<file path="src/rtl/audio_sample_tx.sv">
`timescale 1ns/1ps
`default_nettype none
// ============================================================================
// Module   : audio_sample_tx
// Purpose  : Buffers 16-bit mono samples and serializes them to the codec DAC
//            as left-justified stereo frames, with an Avalon-MM control slave.
// Revision : 1.0 - initial release
// ============================================================================
module audio_sample_tx #(
    parameter int BCLK_DIV   = 16,
    parameter int FIFO_DEPTH = 8
) (
    input  logic        clk,
    input  logic        reset,
    input  logic [15:0] sample_in,
    input  logic        sample_valid,
    output logic        sample_ready,
    input  logic [1:0]  address,
    input  logic        chipselect,
    input  logic        write,
    input  logic [31:0] writedata,
    output logic [31:0] readdata,
    output logic        irq,
    output logic        aud_bclk,
    output logic        aud_daclrck,
    output logic        aud_dacdat
);

    localparam int c_AW = $clog2(FIFO_DEPTH);
    localparam int c_CW = c_AW + 1;
    localparam int c_DW = $clog2(2 * BCLK_DIV);
    localparam logic [c_DW-1:0] c_RISE = c_DW'(BCLK_DIV - 1);
    localparam logic [c_DW-1:0] c_FALL = c_DW'(2 * BCLK_DIV - 1);
    localparam logic [c_CW-1:0] c_FULL = c_CW'(FIFO_DEPTH);

    logic [15:0]     r_mem [FIFO_DEPTH];
    logic [c_AW-1:0] r_wr_ptr;
    logic [c_AW-1:0] r_rd_ptr;
    logic [c_CW-1:0] r_count;
    logic            r_full;

    logic            r_enable;
    logic            r_irq_en;
    logic            r_flag;
    logic [15:0]     r_ucount;
    logic [15:0]     r_word;
    logic            r_started;
    logic [c_DW-1:0] r_div;
    logic [4:0]      r_slot;
    logic            r_bclk;
    logic            r_lrck;
    logic            r_dat;
    logic            r_irq;

    logic            w_wr_ctrl;
    logic            w_wr_ucnt;
    logic            w_en_next;
    logic            w_fall;
    logic            w_frame_start;
    logic            w_empty;
    logic            w_push;
    logic            w_pop;
    logic            w_underrun;
    logic [15:0]     w_next_word;
    logic [4:0]      w_next_slot;
    logic [c_CW-1:0] w_count_next;
    logic            w_unused;

    assign w_wr_ctrl    = chipselect & write & (address == 2'd0);
    assign w_wr_ucnt    = chipselect & write & (address == 2'd2);
    // Disabling must silence the outputs on the very edge that takes the write.
    assign w_en_next    = w_wr_ctrl ? writedata[0] : r_enable;
    assign w_fall       = r_started & (r_div == c_FALL);
    assign w_frame_start = w_en_next & r_enable &
                           (~r_started | (w_fall & (r_slot == 5'd31)));
    assign w_empty      = (r_count == '0);
    assign w_push       = sample_valid & ~r_full;
    assign w_pop        = w_frame_start & ~w_empty;
    assign w_underrun   = w_frame_start & w_empty;
    assign w_next_word  = w_empty ? 16'h0000 : r_mem[r_rd_ptr];
    assign w_next_slot  = r_slot + 5'd1;
    assign w_count_next = r_count + c_CW'(w_push) - c_CW'(w_pop);
    assign w_unused     = &{1'b0, writedata[31:3]};

    assign sample_ready = ~r_full;
    assign irq          = r_irq;
    assign aud_bclk     = r_bclk;
    assign aud_daclrck  = r_lrck;
    assign aud_dacdat   = r_dat;

    always_ff @(posedge clk) begin
        if (w_push) begin
            r_mem[r_wr_ptr] <= sample_in;
        end
    end

    always_ff @(posedge clk) begin
        if (reset) begin
            r_wr_ptr <= '0;
            r_rd_ptr <= '0;
            r_count  <= '0;
            r_full   <= 1'b0;
        end else begin
            if (w_push) begin
                r_wr_ptr <= r_wr_ptr + 1'b1;
            end
            if (w_pop) begin
                r_rd_ptr <= r_rd_ptr + 1'b1;
            end
            r_count <= w_count_next;
            r_full  <= (w_count_next == c_FULL);
        end
    end

    // Slot sequencer: r_div counts clk cycles inside the current slot.
    always_ff @(posedge clk) begin
        if (reset || !w_en_next) begin
            r_started <= 1'b0;
            r_div     <= '0;
            r_slot    <= 5'd0;
            r_bclk    <= 1'b0;
            r_lrck    <= 1'b0;
            r_dat     <= 1'b0;
        end else if (w_frame_start) begin
            r_started <= 1'b1;
            r_div     <= '0;
            r_slot    <= 5'd0;
            r_bclk    <= 1'b0;
            r_lrck    <= 1'b1;
            r_dat     <= w_next_word[15];
        end else if (r_started) begin
            if (r_div == c_RISE) begin
                r_bclk <= 1'b1;
                r_div  <= r_div + 1'b1;
            end else if (w_fall) begin
                r_bclk <= 1'b0;
                r_div  <= '0;
                r_slot <= w_next_slot;
                r_lrck <= ~w_next_slot[4];
                r_dat  <= r_word[~w_next_slot[3:0]];
            end else begin
                r_div  <= r_div + 1'b1;
            end
        end
    end

    always_ff @(posedge clk) begin
        if (reset) begin
            r_word   <= 16'h0000;
            r_enable <= 1'b0;
            r_irq_en <= 1'b0;
            r_flag   <= 1'b0;
            r_ucount <= 16'h0000;
            r_irq    <= 1'b0;
        end else begin
            if (w_frame_start) begin
                r_word <= w_next_word;
            end
            if (w_wr_ctrl) begin
                r_enable <= writedata[0];
                r_irq_en <= writedata[1];
            end
            // A new underrun wins over a software clear in the same cycle.
            if (w_underrun) begin
                r_flag <= 1'b1;
            end else if (w_wr_ctrl && writedata[2]) begin
                r_flag <= 1'b0;
            end
            if (w_wr_ucnt) begin
                r_ucount <= w_underrun ? 16'h0001 : 16'h0000;
            end else if (w_underrun && (r_ucount != 16'hFFFF)) begin
                r_ucount <= r_ucount + 16'h0001;
            end
            r_irq <= r_irq_en & r_flag;
        end
    end

    always_comb begin
        readdata = 32'h0000_0000;
        case (address)
            2'd0:    readdata = {30'd0, r_irq_en, r_enable};
            2'd1:    readdata = {21'd0, r_flag, r_full, w_empty, 1'b0, 7'(r_count)};
            2'd2:    readdata = {16'd0, r_ucount};
            default: readdata = {16'd0, r_word};
        endcase
    end

endmodule
`default_nettype wire

</file>
<file path="config.mk">
export PLATFORM = ihp-sg13g2
export DESIGN_NAME = audio_sample_tx
export DESIGN_NICKNAME = d
export VERILOG_FILES = /design/src/rtl/audio_sample_tx.sv
export SDC_FILE = /design/constraint.sdc
export NUM_CORES = 1
export LEC_CHECK = 0
export BUFFER_PORTS_ARGS = -buffer_cell sg13g2_buf_2
export CORE_MARGIN = 18
export CORE_UTILIZATION = 40
export CTS_CLUSTER_SIZE = 4
export DETAILED_ROUTE_END_ITERATION = 12
export PLACE_DENSITY_LB_ADDON = 0.3
export SETUP_SLACK_MARGIN = 0.3
export SLEW_MARGIN = 25
export SYNTH_ARGS = -nofsm -noshare
export SYNTH_HDL_FRONTEND = slang
export SYNTH_SLANG_ARGS = --single-unit
export TNS_END_PERCENT = 20
</file>
<file path="constraint.sdc">
create_clock -name clk -period 1.6 [get_ports clk]
set_clock_uncertainty 0.1 [all_clocks]
set_input_delay 0.24 -clock clk [delete_from_list [all_inputs] [get_ports clk]]
set_output_delay 0.24 -clock clk [all_outputs]
set_load 0.02 [all_outputs]
</file>
==> metrics.md, run 1 <==
| Metric | Value |
|---|---|
| Outcome | complete, but fails checks |
| Failing checks | max-fanout violations |
| Worst VDD drop | 6700 uV |
| Hold Path Sink | r_mem[3][3]$_DFFE_PP_ |
| Critical Path Start Type | flop |
| Number of vias per cell | about 5.5 |
| Routability Congestion | approximately 0.46 |
| Power Density | 612 nW/um^2 |
| Final setup margin | a little over 20 ps |
| Netlist cell types | 36 |
| Tapcells | 0 |
| Worst path top cell family by delay | simple AND/OR/NAND/NOR gates |
| Ant diodes | 0 |
| Clock Sinks | between 150 and 200 |
| Leak | between 1000 and 1500 nW |
| Cells along the critical path | nand2_1 -> or4_1 -> a221oi_1 -> buf_2 -> buf_2 -> nand4_1 -> xor2_1 -> nor2_2 |
| Worst slew pin tran | about 340 ps |
| WL per Instance | roughly 26 um |
| Total core area | 42,200 um^2 |
| Die Height | roughly 240 um |
| WL Metal2 | roughly 16,000 um |
| Net count, final | between 1,000 and 1,500 |
| PortBufs | 46 |
| Area delta synth->final | 26.2% |
| Row Count | 54 |
| DRT iter0 DRCs | 258 |
| Inserted Clock Buffers | slightly below 50 |
| Crit path required time | around 1800 ps |
| Vias in the first global route | between 6,000 and 7,000 |
| Crit path max fanout | 7 |
| Fin crit share | 0.987 |
| Post-route ant nets | 0 |
| Grt total ovfl | 0 |
| Crit Reg-Reg Startpoint | r_div[0]$_SDFFE_PP0P_ |
| Slew margin rel. | 0.865 |
| Dpl ws | -56.5 ps |
| Synth top area share | 0.547 |
| R2r endpoint | r_ucount[11]$_SDFFE_PP0P_ |
| Die Width | roughly 240 um |
| TritonCTS clock tree | done |
| Syn Inst Count | roughly 780 |
| Synth area leader | dfrbpq_1 |
| # H-tree levels | 5 |
| CP max stage cell | or4_1 |
| Critical path class | flop to flop |
| R2R Setup Slk | a little over 20 ps |
| CP max stage delay | ~290 ps |
| IO Pins | ~90 |
| Pin count of the biggest net entering global routing | 17 |
| Max-fanout violation count | 1 |
| Hold WS | between 20 and 25 ps |
| Min Clock Period, post-route | 1580 ps |
| RSZ-0062 raised after global routing | yes |
| Worst-path clk slew | around 30 ps |
| Buf/Inv on CP | 2 |
| Max cap viols | 0 |
| First-pass GRT wire length | 45,000 um |
| Vias | around 6,000 |
| Most frequent cell after synthesis | dfrbpq_1 |
| Top_reg_cell synth | dfrbpq_1 |
| Final number of hold-violating endpoints | 0 |
| F_max | 633 MHz |
| Pins over their slew limit | 0 |
| Worst min path class | input port to flop |
| Worst reg2reg path depth | 8 |
| Drc violations | 0 |
| Total detailed-routing wirelength | between 20,000 and 30,000 um |
| Fraction of layout cells with a size suffix above 1 | 0.186 |
| Final setup viols | 0 |
| Synth top area cells | dfrbpq_1 55%, mux2_1 16%, mux4_1 8.2% |
| Initial Utilization | 0.407 |
| Metal3 wire len | around 13,000 um |
| Most common cell on crit path | buf_2 |
| Synthesized area | roughly 17,000 um^2 |
| Hpwl dp | between 20,000 and 25,000 um |
| DR pass1 iterations | 4 |
| Post-synth top cells | 192 x dfrbpq_1, 147 x mux2_1, 77 x buf_1 |
| Seq cells post-synth | 192 |
| Mean Syn Cell Area | 22.2 um^2 |
| CTS max path bufs | 3 |
| Critical Path AT | 1730 ps |
| Synth Warn # | 1 |
| Metal4 wire length | 244 um |
| Overall Power | between 0.01 and 0.015 W |
| Skew-Pair Late Insertion Delay | around 370 ps |
| Root Driver | buf_8 |
| Setup crit end kind | flop |
| Hold Crit Depth | 2 |
| Sequential share of the synthesized area | 0.547 |
| Die footprint | a little under 60,000 um^2 |
| GR Util All Layers | 0.0662 |
| Initial antenna violation count | 0 |
| Worst Hold Launch | sample_in[3] |
| Critical Path Stages | 8 |
| Fillers | 2,249 |
kinds of logic after synthesis:
logic type	share of synthesized area
AO/OA/AOI/OAI	0.0364
XOR/XNOR	0.0262
buffers and inverters	0.0524
flip-flops	0.547
multiplexers	0.237
other	0.000844
AND/OR/NAND/NOR	0.101
through the flow:
stage	utilization	TNS, ps	cells	area, um^2
2_1_floorplan	-	0	982	18700
3_3_place_gp	0.458	-33.7	1039	19300
3_5_place_dp	0.458	-94.3	1039	19300
4_1_cts	0.504	0	1104	21300
5_1_grt	0.514	-307	1113	21700
6_report	0.514	0	1113	21700
final cells by class:
cell class / instances / area [um^2] / share of cell area
tie: 208 / 1510 / 0.0695
clock buffer: 51 / 1520 / 0.0699
inverter: 13 / 72.6 / 0.00334
sequential: 192 / 9430 / 0.434
timing repair buffer: 175 / 2140 / 0.0985
multi-input combinational: 474 / 7050 / 0.324
timing repair:
action                     in CTS  in global routing
setup buffers                   7                  9
cloned                          0                  0
pin swaps                      29                 31
gates resized for setup        38                 68
setup endpoints to repair     153                189
hold endpoints to repair       12                  0
hold buffers                    7                  0
sequential cells by signal (all words and copies together) (netlist names), 3 cells and up, named ones only:
name,flops
r_mem,128
r_ucount,16
r_word,16
r_div,5
r_slot,5
r_count,4
r_rd_ptr,3
r_wr_ptr,3
power by group:
part           switching, W  internal, W
Combinational      0.000414     0.000716
Clock               0.00146      0.00298
Sequential         0.000246      0.00746
per-layer routing:
metal   track usage  part of all wire
Metal4            0            0.0083
Metal2        0.160              0.54
Metal5            0                 0
Metal3        0.110              0.45
worst max-delay path by stage:
stage | startpoint | endpoint
after floorplan | r_slot[0]$_SDFFE_PP0P_ | r_ucount[10]$_SDFFE_PP0P_
after global placement | r_div[3]$_SDFFE_PP0P_ | r_ucount[11]$_SDFFE_PP0P_
after detailed placement | r_div[3]$_SDFFE_PP0P_ | r_ucount[11]$_SDFFE_PP0P_
after CTS | r_slot[2]$_SDFFE_PP0P_ | r_ucount[11]$_SDFFE_PP0P_
after global routing | r_slot[2]$_SDFFE_PP0P_ | r_ucount[11]$_SDFFE_PP0P_
final | r_div[0]$_SDFFE_PP0P_ | r_ucount[11]$_SDFFE_PP0P_
cells in the final DEF (no fill, tap or decap), types with 15 or more instances in the layout:
master	n
a21oi_1	21
a22oi_1	21
and2_1	20
buf_1	69
buf_16	19
buf_2	57
buf_8	65
dfrbpq_1	178
mux2_1	147
mux4_1	37
nand2_1	18
nand3_1	15
nand4_1	17
nor2_1	53
nor2_2	23
nor2b_1	20
tiehi	192
tielo	16
xor2_1	19
No activity file was read; power rests on OpenSTA's default activity.
==> run 2, diff against run 1 <==
clock period = 1.7 ns   (was 1.6 ns; I/O delays follow)
==> metrics.md, run 2 (synthesized netlist as in run 1, its figures left out) <==
| Metric | Value |
|---|---|
| Initial Utilization | 0.407 |
| Combinational Power Share | 0.083 |
| Commonest non-fill, non-tap cells in the layout | 192 x tiehi, 183 x dfrbpq_1, 147 x mux2_1 |
| Crit path required time | 1840 ps |
| Worst slew pin tran | approximately 320 ps |
| Psw | 0.00199 W |
| Metal3 wire len | between 10,000 and 15,000 um |
| Crit path capture | r_word[0]$_SDFFE_PP0P_ |
| Hold Crit Depth | 2 |
| CP max stage delay | about 250 ps |
| R2R Setup Slk | ~160 ps |
| Tapcells | 0 |
| Critical Path AT | 1690 ps |
| CTS max path bufs | 3 |
| Sequential share of power | 0.581 |
| PortBufs | 46 |
| DRT iter0 DRCs | 270 |
| Cell Count, Final, Fillers Out | ~1,100 |
| Cells along the critical path | nand4_1 -> or4_1 -> buf_2 -> a21o_2 -> buf_1 -> buf_8 -> nor2_2 -> a22oi_1 -> nor2_1 |
| Setup crit end kind | flop |
| Pin count of the biggest net entering global routing | 17 |
| Inserted Clock Buffers | 49 |
| Die Width | ~240 um |
| GR Util All Layers | 0.0669 |
| # H-tree levels | 5 |
| Row Count | 54 |
| Max cap viols | 0 |
| Critical path class | flop to flop |
| F_max | around 650 MHz |
| Number of flip-flops in the largest register | between 100 and 150 |
| DR pass1 iterations | 4 |
| Crit path max fanout | 6 |
| Metal4 wire length | roughly 540 um |
| CP max stage cell | or4_1 |
| Setup_tns | 0 ps |
| Routability Congestion | 0.453 |
| Commonest non-fill, non-tap cell in the layout | tiehi |
| Outcome | complete, but fails checks |
| Final setup margin | 155 ps |
| Net count, final | 1,152 |
| Most flop-heavy register | r_mem |
| Switching part of the total | 0.159 |
| RSZ-0062 raised after global routing | yes |
| Failing checks | max-fanout violations |
| Clock Sinks | roughly 190 |
| First-pass GRT wire length | around 45,000 um |
| Overall Power | about 0.012 W |
| Biggest regs | r_mem x128, r_ucount x16, r_word x16 |
| Area delta synth->final | 22.7% |
| Worst VDD drop | 5350 uV |
| WL per Instance | about 27 um |
| Ant diodes | 0 |
| Worst-path clk slew | about 30 ps |
| Crit. Startpoint | r_div[3]$_SDFFE_PP0P_ |
| Slew margin rel. | 0.871 |
| Vias in the first global route | approximately 6,600 |
| Worst reg2reg path depth | 9 |
| Skew-Pair Late Insertion Delay | around 370 ps |
| Final setup viols | 0 |
| Drc violations | 0 |
| Total core area | 42,200 um^2 |
| WL Metal2 | roughly 15,000 um |
| Cells after DPL | slightly above 1,000 |
| Pins over their slew limit | 0 |
| Clock power share | 0.335 |
| Min Clock Period, post-route | about 1500 ps |
| IO Pins | roughly 90 |
| R2r endpoint | r_word[0]$_SDFFE_PP0P_ |
| Final number of hold-violating endpoints | 0 |
| Critical Path Start Type | flop |
| Dpl ws | around 88 ps |
| Fillers | 2,308 |
| Fin crit share | 0.909 |
| Initial antenna violation count | 0 |
| Leak | approximately 1500 nW |
| Hpwl dp | ~21,000 um |
| Total detailed-routing wirelength | 29,400 um |
| Top Metal Used | Metal4 |
| Max-fanout violation count | 1 |
| Crit Reg-Reg Startpoint | r_div[3]$_SDFFE_PP0P_ |
| Fraction of layout cells with a size suffix above 1 | 0.154 |
| Number of vias per cell | between 5 and 6 |
| Worst min path class | input port to flop |
| Vias | 6,207 |
| TritonCTS clock tree | done |
| Int Power | ~0.010 W |
| Power Density | between 500 and 600 nW/um^2 |
| Die footprint | between 50,000 and 60,000 um^2 |
| Die Height | about 240 um |
| Root Driver | buf_8 |
| Grt total ovfl | 0 |
| Post-route ant nets | 0 |
-- run 2: cell type report --
type                    count  area (um^2)  area share
clock buffers              51         1520      0.0719
inverters                  13         70.8     0.00335
multi-input cells         474         6950       0.329
flip-flops and latches    192         9420       0.446
tie cells                 208         1510      0.0715
repair buffers            159         1650      0.0779
-- run 2: how the worst min path moves through the flow --
| stage | startpoint | to | slack (ps) |
|---|---|---|---|
| global placement | r_irq_en$_SDFFE_PP0P_ | irq$_SDFF_PP0_ | 180 |
| floorplan | r_flag$_SDFFE_PP0P_ | irq$_SDFF_PP0_ | 160 |
| finish | sample_in[13] | r_mem[6][13]$_DFFE_PP_ | 40 |
| global route | sample_in[10] | r_mem[7][10]$_DFFE_PP_ | 6 |
| CTS | sample_in[0] | r_mem[0][0]$_DFFE_PP_ | 9 |
| detailed placement | r_irq_en$_SDFFE_PP0P_ | irq$_SDFF_PP0_ | 190 |
-- run 2: critical path: cells and delay by family, from the launching register on --
family / cells / cell delay, ps
compound gates: 2 / 260
buf+inv: 3 / 300
flops: 1 / 180
simple gates: 4 / 570
-- run 2: layer usage --
layer   up-vias  track usage
Metal1     3340            -
Metal2     2766        0.163
Metal3      101        0.110
Metal4        0     0.000517
Metal5        -            0
-- run 2: what timing repair did --
| item | CTS | global route |
|---|---|---|
| gates resized for setup | 30 | 13 |
| hold endpoints to repair | 6 | 0 |
| setup buffers | 14 | 13 |
| pin swaps | 12 | 13 |
| hold buffers | 3 | 0 |
| setup endpoints to repair | 97 | 162 |
| gates cloned | 0 | 0 |
-- run 2: power groups by stage --
stage	Combinational (W)	Sequential [W]	Clock, W
finish	0.00104	0.00725	0.00418
global route	0.00115	0.00730	0.00443
CTS	0.00103	0.00725	0.00425
detailed placement	0.000998	0.00731	0
global placement	0.000985	0.00730	0
floorplan	0.000838	0.00721	0
-- run 2: stage by stage --
step	hold WS (ps)	utilization	area [um^2]
floorplan	161	-	18700
global placement	183	0.453	19100
detailed placement	186	0.453	19100
CTS	9.36	0.496	21000
global route	6.31	0.500	21100
finish	36.3	0.500	21100
==> run 3, diff against run 2 <==
CAP_MARGIN = 25   (was not set)
CORE_UTILIZATION = 35   (was 40)
CTS_CLUSTER_SIZE = not set   (was 4)
==> metrics.md, run 3 (synthesized netlist as in run 1, its figures left out) <==
| Metric | Value |
|---|---|
| Hpwl dp | between 20,000 and 25,000 um |
| Pins over their slew limit | 0 |
| Total core area | about 49,000 um^2 |
| Crit path max fanout | 7 |
| Cells after DPL | 1,022 |
| Critical path class | flop to flop |
| F_max | approximately 630 MHz |
| Hold WS | 33.1 ps |
| Fillers | 2,865 |
| Worst min path class | input port to flop |
| Initial antenna violation count | 0 |
| Net count, final | around 1,200 |
| Most common cell on crit path | nand4_1 |
| DRT iter0 DRCs | roughly 210 |
| Fraction of layout cells with a size suffix above 1 | 0.155 |
| Failing checks | max-fanout violations |
| Drc violations | 0 |
| Die Width | 258 um |
| PortBufs | 46 |
| Critical Path AT | 1740 ps |
| Area delta synth->final | 23.2% |
| Slew margin rel. | 0.880 |
| Power Density | slightly below 600 nW/um^2 |
| CP max stage cell | or4_1 |
| Vias | roughly 6,000 |
| CP max stage delay | ~300 ps |
| Cell Count, Final, Fillers Out | 1,107 |
| R2r endpoint | r_full$_SDFF_PP0_ |
| Buf/Inv on CP | 2 |
| Outcome | complete, but fails checks |
| Setup_tns | 0 ps |
| Skew-Pair Late Insertion Delay | about 370 ps |
| Final number of hold-violating endpoints | 0 |
| # H-tree levels | 5 |
| Die Height | around 260 um |
| Number of vias per cell | ~5.5 |
| Total detailed-routing wirelength | ~29,000 um |
| Vias in the first global route | between 6,000 and 7,000 |
| First-pass GRT wire length | around 45,000 um |
| CTS max path bufs | 3 |
| Most flop-heavy register | r_mem |
| Fin crit share | 0.929 |
| Post-route ant nets | 0 |
| Inserted Clock Buffers | 49 |
| Min Clock Period, post-route | about 1600 ps |
| Biggest regs | r_mem x128, r_ucount x16, r_word x16 |
| WL per Instance | 26.6 um |
| GR Util All Layers | 0.0586 |
| Worst reg2reg path depth | 8 |
| Routability Congestion | between 0.4 and 0.5 |
| TritonCTS clock tree | done |
| Worst-path clk slew | approximately 30 ps |
| Worst slew pin tran | around 300 ps |
| Number of flip-flops in the largest register | 128 |
| Setup crit end kind | flop |
| DR pass1 iterations | 4 |
| Crit. Startpoint | r_slot[2]$_SDFFE_PP0P_ |
| Worst path top cell family by delay | simple AND/OR/NAND/NOR gates |
| IO Pins | 92 |
| Pin count of the biggest net entering global routing | 17 |
| Worst VDD drop | 8180 uV |
| Crit Reg-Reg Startpoint | r_slot[2]$_SDFFE_PP0P_ |
| Critical Path Stages | 8 |
| Grt total ovfl | 0 |
| Max-fanout violation count | 1 |
| Final core occ | 0.437 |
| Commonest non-fill, non-tap cells in the layout | 192 x tiehi, 182 x dfrbpq_1, 147 x mux2_1 |
| Ant diodes | 0 |
| Die footprint | approximately 66,000 um^2 |
| RSZ-0062 raised after global routing | yes |
| Root Driver | buf_8 |
| Final setup viols | 0 |
| R2R Setup Slk | 120 ps |
| Commonest non-fill, non-tap cell in the layout | tiehi |
| Leak | approximately 1800 nW |
| Initial Utilization | 0.355 |
| Crit path capture | r_full$_SDFF_PP0_ |
| Cells along the critical path | nand4_1 -> or4_1 -> buf_1 -> a21oi_2 -> buf_2 -> a21o_1 -> nand4_1 -> and2_1 |
| Max cap viols | 0 |
| Row Count | 58 |
| Clock Sinks | between 150 and 200 |
| Critical Path Start Type | flop |
| Crit path required time | 1860 ps |
| Tapcells | 0 |
[run 3: changes by cell type in the layout (fill, tap and decap cells not counted)]
cell      previous run  this run
a21oi_1             25        24
buf_1               69        79
dfrbpq_2             9        10
dfrbpq_1           183       182
a21oi_2              2         3
nor2b_2              1         2
nor2b_1             21        20
[run 3: worst reg2reg max path, stage delays in order, from the launching register on]
cell and delay [ps]:
dfrbpq_2 180, nand4_1 140, or4_1 300, buf_1 110
a21oi_2 160, buf_2 150, a21o_1 120, nand4_1 110
and2_1 100
[run 3: area by class of cell]
cell class	instances	area [um^2]	area share
sequential	192	9420	0.445
multi-input combinational	474	6960	0.328
timing repair buffer	170	1730	0.0814
clock buffer	50	1510	0.0713
tie	208	1510	0.0712
inverter	13	70.8	0.00334
[run 3: how the worst min path moves through the flow]
stage,from,to,slack (ps),cells after the start
2_1_floorplan,r_flag$_SDFFE_PP0P_,irq$_SDFF_PP0_,160,2
3_3_place_gp,r_flag$_SDFFE_PP0P_,irq$_SDFF_PP0_,180,2
3_5_place_dp,r_irq_en$_SDFFE_PP0P_,irq$_SDFF_PP0_,190,2
4_1_cts,sample_in[5],r_mem[0][5]$_DFFE_PP_,5,2
5_1_grt,sample_in[0],r_mem[4][0]$_DFFE_PP_,10,2
6_report,sample_in[5],r_mem[5][5]$_DFFE_PP_,30,2
[run 3: routing by layer]
layer	track usage	wire length, um
Metal4	0	218
Metal3	0.0992	13600
Metal2	0.139	15700
Metal5	0	0
[run 3: repair_timing]
item	in CTS	in global routing
hold endpoints to repair	6	0
endpoints found under the setup margin	91	147
pin swaps	9	14
hold buffers	3	0
resized for setup	26	20
setup buffers	18	14
[run 3: through the flow]
| step | cell area [um^2] | total power [W] | setup WS (ps) |
|---|---|---|---|
| floorplan | 18700 | 0.00805 | 130 |
| global placement | 19100 | 0.00828 | 90.5 |
| detailed placement | 19100 | 0.00830 | 86.9 |
| CTS | 21000 | 0.0125 | 101 |
| global route | 21200 | 0.0129 | 40.3 |
| finish | 21200 | 0.0125 | 121 |
[run 3: power breakdown]
group	total (W)	internal, W	switching [W]
Combinational	0.00104	0.000653	0.000383
Sequential	0.00725	0.00702	0.000225
Clock	0.00417	0.00280	0.00137
